## src/rtl/serial_adder_n_if.sv

```systemverilog
// Start/busy/done handshake and operand/result bus
// for the digit-serial adder.
interface serial_adder_n_if #(
  parameter int WIDTH = 8
);
  logic             start;
  logic [WIDTH-1:0] a;
  logic [WIDTH-1:0] b;
  logic             cIn;
  logic             busy;
  logic             done;
  logic [WIDTH-1:0] s;
  logic             cOut;
  logic             ovf;

  modport master (
    output start, a, b, cIn,
    input  busy, done, s, cOut, ovf
  );

  modport slave (
    input  start, a, b, cIn,
    output busy, done, s, cOut, ovf
  );
endinterface

```

## src/rtl/serial_adder_n.sv

```systemverilog
// Digit-serial adder: DIGIT bits per clock through a
// registered carry; result held until the next start.
module serial_adder_n #(
  parameter int WIDTH = 8,
  parameter int DIGIT = 1
) (
  input logic             clk,
  input logic             rst_n,
  serial_adder_n_if.slave bus
);

  localparam int CYCLES = WIDTH / DIGIT;
  localparam int CNT_W  = (CYCLES > 1) ? $clog2(CYCLES) : 1;
  localparam int ACC_W  = (WIDTH > DIGIT) ? WIDTH - DIGIT : 1;

  if (WIDTH < 1 || DIGIT < 1 || (WIDTH % DIGIT) != 0) begin : g_bad_cfg
    $error("serial_adder_n: WIDTH must be a positive multiple of DIGIT");
  end

  typedef enum logic {
    IDLE = 1'b0,
    RUN  = 1'b1
  } state_e;

  state_e           state_q, state_d;
  logic [WIDTH-1:0] opa_q, opa_d;
  logic [WIDTH-1:0] opb_q, opb_d;
  logic [ACC_W-1:0] acc_q, acc_d;
  logic             carry_q, carry_d;
  logic [CNT_W-1:0] cnt_q, cnt_d;
  logic             sa_q, sa_d;
  logic             sb_q, sb_d;
  logic [WIDTH-1:0] s_q, s_d;
  logic             cout_q, cout_d;
  logic             ovf_q, ovf_d;
  logic             done_q, done_d;

  logic [DIGIT:0]   dsum;
  logic [WIDTH-1:0] sum_full;
  logic [ACC_W-1:0] acc_nx;
  logic             last;

  assign dsum = {1'b0, opa_q[DIGIT-1:0]}
              + {1'b0, opb_q[DIGIT-1:0]}
              + {{DIGIT{1'b0}}, carry_q};

  // sum_full is the complete sum once the final digit lands
  if (WIDTH > DIGIT) begin : g_acc
    assign sum_full = {dsum[DIGIT-1:0], acc_q};
    assign acc_nx   = sum_full[WIDTH-1:DIGIT];
  end else begin : g_noacc
    assign sum_full = dsum[DIGIT-1:0];
    assign acc_nx   = acc_q;
  end

  assign last = (cnt_q == CNT_W'(CYCLES - 1));

  always_comb begin
    state_d = state_q;
    opa_d   = opa_q;
    opb_d   = opb_q;
    acc_d   = acc_q;
    carry_d = carry_q;
    cnt_d   = cnt_q;
    sa_d    = sa_q;
    sb_d    = sb_q;
    s_d     = s_q;
    cout_d  = cout_q;
    ovf_d   = ovf_q;
    done_d  = 1'b0;
    unique case (1'b1)
      (state_q == IDLE): begin
        if (bus.start) begin
          state_d = RUN;
          opa_d   = bus.a;
          opb_d   = bus.b;
          carry_d = bus.cIn;
          cnt_d   = '0;
          acc_d   = '0;
          sa_d    = bus.a[WIDTH-1];
          sb_d    = bus.b[WIDTH-1];
        end
      end
      (state_q == RUN): begin
        opa_d   = opa_q >> DIGIT;
        opb_d   = opb_q >> DIGIT;
        acc_d   = acc_nx;
        carry_d = dsum[DIGIT];
        cnt_d   = cnt_q + CNT_W'(1);
        if (last) begin
          state_d = IDLE;
          s_d     = sum_full;
          cout_d  = dsum[DIGIT];
          ovf_d   = (sa_q == sb_q)
                  && (sum_full[WIDTH-1] != sa_q);
          done_d  = 1'b1;
        end
      end
      default: state_d = IDLE;
    endcase
  end

  always_ff @(posedge clk or negedge rst_n) begin
    if (!rst_n) begin
      state_q <= IDLE;
      opa_q   <= '0;
      opb_q   <= '0;
      acc_q   <= '0;
      carry_q <= 1'b0;
      cnt_q   <= '0;
      sa_q    <= 1'b0;
      sb_q    <= 1'b0;
      s_q     <= '0;
      cout_q  <= 1'b0;
      ovf_q   <= 1'b0;
      done_q  <= 1'b0;
    end else begin
      state_q <= state_d;
      opa_q   <= opa_d;
      opb_q   <= opb_d;
      acc_q   <= acc_d;
      carry_q <= carry_d;
      cnt_q   <= cnt_d;
      sa_q    <= sa_d;
      sb_q    <= sb_d;
      s_q     <= s_d;
      cout_q  <= cout_d;
      ovf_q   <= ovf_d;
      done_q  <= done_d;
    end
  end

  assign bus.busy = (state_q == RUN);
  assign bus.done = done_q;
  assign bus.s    = s_q;
  assign bus.cOut = cout_q;
  assign bus.ovf  = ovf_q;

endmodule

```

## src/flat_wrapper.sv

```systemverilog
// flat-port wrapper written by rule: the top's interface ports become plain ports
module serial_adder_n_flat 
#(
  parameter int WIDTH = 8,
  parameter int DIGIT = 1
)
  (clk, rst_n, bus_start, bus_a, bus_b, bus_cIn, bus_busy, bus_done, bus_s, bus_cOut, bus_ovf);
  serial_adder_n_if #(.WIDTH(WIDTH)) bus_i ();
  input logic clk;
  input logic rst_n;
  input wire logic [$bits(bus_i.start)-1:0] bus_start;
  input wire logic [$bits(bus_i.a)-1:0] bus_a;
  input wire logic [$bits(bus_i.b)-1:0] bus_b;
  input wire logic [$bits(bus_i.cIn)-1:0] bus_cIn;
  output wire logic [$bits(bus_i.busy)-1:0] bus_busy;
  output wire logic [$bits(bus_i.done)-1:0] bus_done;
  output wire logic [$bits(bus_i.s)-1:0] bus_s;
  output wire logic [$bits(bus_i.cOut)-1:0] bus_cOut;
  output wire logic [$bits(bus_i.ovf)-1:0] bus_ovf;
  assign bus_i.start = bus_start;
  assign bus_i.a = bus_a;
  assign bus_i.b = bus_b;
  assign bus_i.cIn = bus_cIn;
  assign bus_busy = bus_i.busy;
  assign bus_done = bus_i.done;
  assign bus_s = bus_i.s;
  assign bus_cOut = bus_i.cOut;
  assign bus_ovf = bus_i.ovf;
  serial_adder_n #(.WIDTH(WIDTH), .DIGIT(DIGIT)) u_core (.clk(clk), .rst_n(rst_n), .bus(bus_i));
endmodule
```

## config.mk

```make
export PLATFORM = ihp-sg13g2
export DESIGN_NAME = serial_adder_n_flat
export DESIGN_NICKNAME = d
export VERILOG_FILES = /design/src/rtl/serial_adder_n_if.sv /design/src/rtl/serial_adder_n.sv /design/src/flat_wrapper.sv
export SDC_FILE = /design/constraint.sdc
export NUM_CORES = 1
export LEC_CHECK = 0
export ABC_AREA = 1
export BUFFER_PORTS_ARGS = -buffer_cell sg13g2_buf_2
export CAP_MARGIN = 30
export CORE_MARGIN = 24
export CORE_UTILIZATION = 45
export DETAILED_ROUTE_END_ITERATION = 8
export GPL_TIMING_DRIVEN = 0
export PLACE_DENSITY = 0.75
export SLEW_MARGIN = 20
export SYNTH_ARGS = -nofsm -noshare
export SYNTH_HDL_FRONTEND = slang
export SYNTH_SLANG_ARGS = --single-unit
```

## constraint.sdc

```tcl
create_clock -name clk -period 1.9 [get_ports clk]
set_clock_uncertainty 0.2 [all_clocks]
set_input_delay 0.19 -clock clk [delete_from_list [all_inputs] [get_ports clk]]
set_output_delay 0.19 -clock clk [all_outputs]
set_load 0.02 [all_outputs]
```

==> results by group, run 1 <==
Critical path
  – Critical path class: flip-flop to flip-flop
  – FF-to-FF path depth: 8
  – Critical Path Start: u_core.bus.busy
  – Max incr delay on CP: 230 ps
  – Req. time, crit path: 1780 ps
  – RR Endpoint: u_core.bus.s[6]
  – Startpoint Class: flip-flop
  – Reg2reg start: u_core.bus.busy
  – CP Capture Type: flip-flop
  – Critical-path top delay cell: dfrbpq_1
  – Setup slack, reg-to-reg: 280 ps
  – Top cell by count, worst path: buf_1
  – Worst EP arrival: 1500 ps
  – CP Max Fanout: 8
  – CP Cell Sequence: buf_8 > buf_1 > and3_2 > nand2_2 > buf_1 > buf_4 > buf_1 > o21ai_1

Logic synthesis
  – Mapped Area: 3160 µm²
  – Mean Syn Cell Area: 17.1 µm²
  – Synth cell count leaders: nand2_1, dfrbpq_1, nand3_1, o21ai_1, inv_1
  – Post-synthesis cell count: 185
  – Ys flop type: dfrbpq_1
  – Largest area contributor in the netlist: dfrbpq_1
  – Ys Warns: 1
  – Most instantiated library cell after synthesis: nand2_1
  – Syn_nets: 205
  – Yosys reg bits: 41
  – Synth top area share: 0.635
  – Top post-synthesis cells by area: dfrbpq_1, nand2_1, nand3_1, o21ai_1, inv_1
  – Yosys cell types: 17
  – Sequential fraction of the synthesis area: 0.635

Clock network
  – CTS clk-pin slew, worst paths: 40 ps
  – Clk Latency, worst-skew pair: 220 ps
  – TritonCTS buffer count: 9
  – Clk buf depth: 2
  – H-tree levels: 3
  – CTS tree: done
  – # Post-CTS Setup Buffers: 0
  – Clk sinks: 41
  – Root buffer cell: buf_4

Detailed routing
  – Avg WL per Cell: 21.4 µm
  – Initial detailed-routing violation count: 77
  – Metal2 Wirelength: 3.15 mm
  – Drt pass-1 iters: 4
  – Via count: 1392
  – ANT nets after route: 0
  – Routed Metal4 length: 191 µm
  – Remaining DRCs: 0
  – Metal3 wire length: 2.30 mm
  – Routed WL: 5.64 mm
  – Top layer in use: Metal4
  – Vias per cell: 5.27

STA
  – Period Utilization, post-route: 0.851
  – RSZ-0062 raised after global routing: no
  – Final setup TNS: 0 ps
  – Slew Viols, Final: 0
  – Min Tclk post-route: 1620 ps
  – Hold Vio Cnt, Final: 0
  – Max-fanout violation count: 0
  – Max Clock Freq: 618 MHz
  – Final setup fails: 0
  – Max-slew headroom: 0.911
  – Slew at the pin with the worst max-slew slack: 223 ps

Placed design
  – Routability congestion estimate: 0.474
  – Dpl cells: 231
  – Port Buffer Count: 31
  – Detailed-placement wirelength estimate: 4.21 mm

Die
  – Initial Util: 0.477
  – I/O pins: 32
  – Total Die Area: 17400 µm²
  – Die span in y: 132 µm
  – Die W: 132 µm
  – N_taps: 0
  – Core Region: 6630 µm²
  – # rows: 21

Finish
  – Share of cells above drive strength 1: 0.186
  – Ant diodes: 0
  – Nets: 279
  – Non-Filler Instances: 264
  – Fin util: 0.603
  – Area Overhead vs Synth: 26.5%

Hold path
  – Worst Hold Depth: 4
  – Hold path endpoint: u_core.opa_q[1]
  – Worst hold path type: input port to flip-flop
  – Hold Startpoint: bus_start

Global route
  – Overflow after GRT: 0
  – Number of global-route vias before repair: 1427
  – Largest net degree at the start of global routing: 9
  – Total GRT Usage: 0.0466
  – First-pass GRT wire length: 8.88 mm
  – Initial antenna violation count: 0

Flow run
  – Max-cap violations: 0

Outcome
  – Status: finished, final reports clean

Power
  – Static Leakage: 192 nW
  – Power Density: 676 nW/µm²
  – Peak supply drop: 4170 µV
  – Total Power Consumption: 2.70 mW
==> registers in the layout, indices dropped and copies added (netlist names) <==
register / flops
u_core.bus.s: 8
u_core.cnt_q: 3
u_core.acc_q: 7
u_core.bus.ovf: 1
u_core.opb_q: 8
u_core.opa_q: 8
u_core.bus.cOut: 1
u_core.bus.done: 1
u_core.sa_q: 1
u_core.carry_q: 1
u_core.sb_q: 1
u_core.bus.busy: 1
==> worst max-delay path: cells and delay by family (launching register included) <==
family | cells | cell delay, ps
DFF | 1 | 230
AOI/OAI and AO/OA | 1 | 120
and+or+nand+nor | 2 | 260
buffers and inverters | 5 | 660
==> cell type report <==
type / count / area (µm²)
multi-input combinational: 121 / 985
fill: 342 / 2630
sequential: 41 / 2010
clock buffer: 9 / 131
clock inverter: 7 / 38.1
buffer: 6 / 68.9
inverter: 17 / 98.0
timing repair buffer: 63 / 668
==> worst max path at each step <==
stage                     cells past startpoint         endpoint
after floorplan                               5  u_core.bus.s[7]
final                                         8  u_core.bus.s[6]
after detailed placement                      8  u_core.bus.s[7]
after CTS                                     8  u_core.bus.s[3]
after global routing                          8  u_core.bus.s[6]
after global placement                        5  u_core.bus.s[3]
==> cell families (layout without fill, tap and decap cells) <==
logic type             after synthesis  in the layout  share of synthesized area
AOI/OAI and AO/OA                   21             21                     0.0608
buffers and inverters               23            102                     0.0528
DFF                                 41             41                      0.635
muxes                                2              2                     0.0115
and+or+nand+nor                     98             98                      0.239
==> power by group <==
part           total, mW  internal (mW)  switching [mW]
clock network      0.379          0.185           0.193
registers           1.72           1.62           0.104
logic              0.601          0.258           0.343
==> cells in the final DEF (no fill, tap or decap) <==
cell           netlist  layout
inv_1               14      21
a22oi_1              1       1
and3_2               1       1
dfrbpq_1            41      41
nor2_1               4       4
nor2_2               1       1
a21oi_1              2       2
mux2_1               2       2
nand3_1             18      18
buf_4                1      10
buf_8                1       1
nand2_1             73      73
nand2_2              1       1
dlygate4sd3_1        0      17
buf_2                1      32
inv_2                3       3
buf_1                3      18
o21ai_1             18      18
==> routing by layer <==
metal / vias to the layer above / track usage
Metal5: - / 0
Metal4: 0 / 0
Metal3: 24 / 0.0691
Metal1: 772 / -
Metal2: 596 / 0.124
==> timing repair <==
item,4_1_cts,5_1_grt
hold buffers,17,0
endpoints found under the hold margin,19,0
gates resized for setup,0,0
==> stage by stage <==
step / hold WS [ps] / area, µm² / worst slack, ps
floorplan: 67.5 / 3160 / 750
global placement: 77.9 / 3440 / 713
detailed placement: 80.6 / 3550 / 314
CTS: 15.9 / 4000 / 276
global route: 23.9 / 4000 / 178
finish: 24.1 / 4000 / 282
(Power assumes the default switching activity.)
==> inputs of run 2 (changes only) <==
Settings changed: CORE_MARGIN 24 to unset.
==> results by group, run 2 (same netlist as run 1, synthesis figures left out) <==
Detailed routing
  – Remaining DRCs: 0
  – Initial detailed-routing violation count: 56
  – Routed WL: 5.66 mm
  – Drt pass-1 iters: 4
  – Vias per cell: 5.36
  – Avg WL per Cell: 21.4 µm
  – Via count: 1416
  – ANT nets after route: 0

Critical path
  – Setup slack, reg-to-reg: 260 ps
  – Max incr delay on CP: 230 ps
  – Req. time, crit path: 1780 ps
  – Top cell by count, worst path: buf_1
  – Reg2reg start: u_core.bus.busy
  – FF-to-FF path depth: 8
  – Critical path class: flip-flop to flip-flop
  – Startpoint Class: flip-flop
  – Worst EP arrival: 1520 ps
  – CP Cell Sequence: buf_8 > buf_1 > and3_2 > nand2_2 > buf_1 > buf_4 > buf_1 > o21ai_1
  – RR Endpoint: u_core.bus.s[7]
  – CP Capture Type: flip-flop
  – CP Max Fanout: 8
  – Critical-path top delay cell: dfrbpq_1

Hold path
  – Worst Hold Depth: 4
  – Hold Startpoint: bus_start
  – Worst hold path type: input port to flip-flop
  – Hold path endpoint: u_core.opa_q[1]

STA
  – Max Clock Freq: 610 MHz
  – Hold Vio Cnt, Final: 0
  – Period Utilization, post-route: 0.862
  – Final setup fails: 0
  – RSZ-0062 raised after global routing: no
  – Max-fanout violation count: 0
  – Min Tclk post-route: 1640 ps
  – Slew at the pin with the worst max-slew slack: 236 ps
  – Post-layout worst setup margin: 262 ps
  – Final setup TNS: 0 ps
  – Slew Viols, Final: 0
  – Max-slew headroom: 0.906

Power
  – Total Power Consumption: 2.71 mW
  – Peak supply drop: 4090 µV
  – Power Density: 677 nW/µm²
  – Static Leakage: 190 nW

Die
  – Die span in y: 119 µm
  – # rows: 21
  – Die W: 119 µm
  – I/O pins: 32
  – Initial Util: 0.477
  – N_taps: 0
  – Total Die Area: 14100 µm²
  – Core Region: 6630 µm²

Placed design
  – Port Buffer Count: 31
  – Detailed-placement wirelength estimate: 4.17 mm
  – Dpl cells: 231
  – Pre-CTS WS: 274 ps
  – Routability congestion estimate: 0.455

Finish
  – Most common cell after layout, fill and taps aside: nand2_1
  – Non-Filler Instances: 264
  – Nets: 279
  – Share of cells above drive strength 1: 0.186
  – Ant diodes: 0
  – Most frequent cells in the layout: nand2_1, dfrbpq_1, buf_2
  – Fin util: 0.603
  – Area Overhead vs Synth: 26.5%

Clock network
  – Root buffer cell: buf_4
  – TritonCTS buffer count: 9
  – Clk buf depth: 2
  – Clk sinks: 41
  – CTS clk-pin slew, worst paths: 50 ps
  – # Post-CTS Setup Buffers: 0
  – H-tree levels: 3
  – Clk Latency, worst-skew pair: 220 ps
  – CTS tree: done

Global route
  – First-pass GRT wire length: 9.22 mm
  – Total GRT Usage: 0.0585
  – Largest net degree at the start of global routing: 9
  – Overflow after GRT: 0
  – Initial antenna violation count: 0
  – Number of global-route vias before repair: 1482

Flow run
  – Max-cap violations: 0

Outcome
  – Status: finished, final reports clean
run 2: cell counts in the layout (fill, tap and decap cells not counted):
No cell type changed its count.
run 2: critical path, delay by kind of cell, from the launching register on:
kind	cells	cell delay (ps)
buf+inv	5	680
simple gates	2	260
flops	1	230
compound gates	1	130
run 2: how the worst max path moves through the flow:
stage          cells after the start  slack, ps         endpoint            start
2_1_floorplan                      5        750  u_core.bus.s[7]  u_core.bus.busy
3_3_place_gp                       5        720  u_core.bus.s[6]  u_core.bus.busy
3_5_place_dp                       8        270  u_core.bus.s[7]  u_core.bus.busy
4_1_cts                            8        250  u_core.bus.s[7]  u_core.bus.busy
5_1_grt                            8        140  u_core.bus.s[7]  u_core.bus.busy
6_report                           8        260  u_core.bus.s[7]  u_core.bus.busy
run 2: repair_timing:
action / CTS / global route
hold endpoints to repair: 19 / 0
hold buffers: 17 / 0
gates resized for setup: 0 / 0
run 2: cell type report:
cell class                      instances  area (µm²)
Timing Repair Buffer                   63         668
Fill cell                             347        2630
Sequential cell                        41        2010
Buffer                                  6        68.9
Clock buffer                            9         131
Clock inverter                          7        38.1
Multi-Input combinational cell        121         985
Inverter                               17        98.0
run 2: layer usage:
metal   vias up  track usage  wire (µm)
Metal1      773            -          -
Metal3       24       0.0847       2220
Metal4        0      0.00235        139
Metal2      619        0.156       3300
Metal5        -            0          0
run 2: where the power goes:
group | internal, mW | switching [mW]
registers | 1.62 | 0.108
logic | 0.258 | 0.343
clock network | 0.185 | 0.197
total | 2.06 | 0.647
run 2: stage by stage:
| stage | hold WS [ps] | area [µm²] |
|---|---|---|
| floorplan | 67.5 | 3160 |
| global placement | 78.3 | 3440 |
| detailed placement | 80.9 | 3550 |
| CTS | 20.6 | 4000 |
| global route | 37.1 | 4000 |
| finish | 29.7 | 4000 |
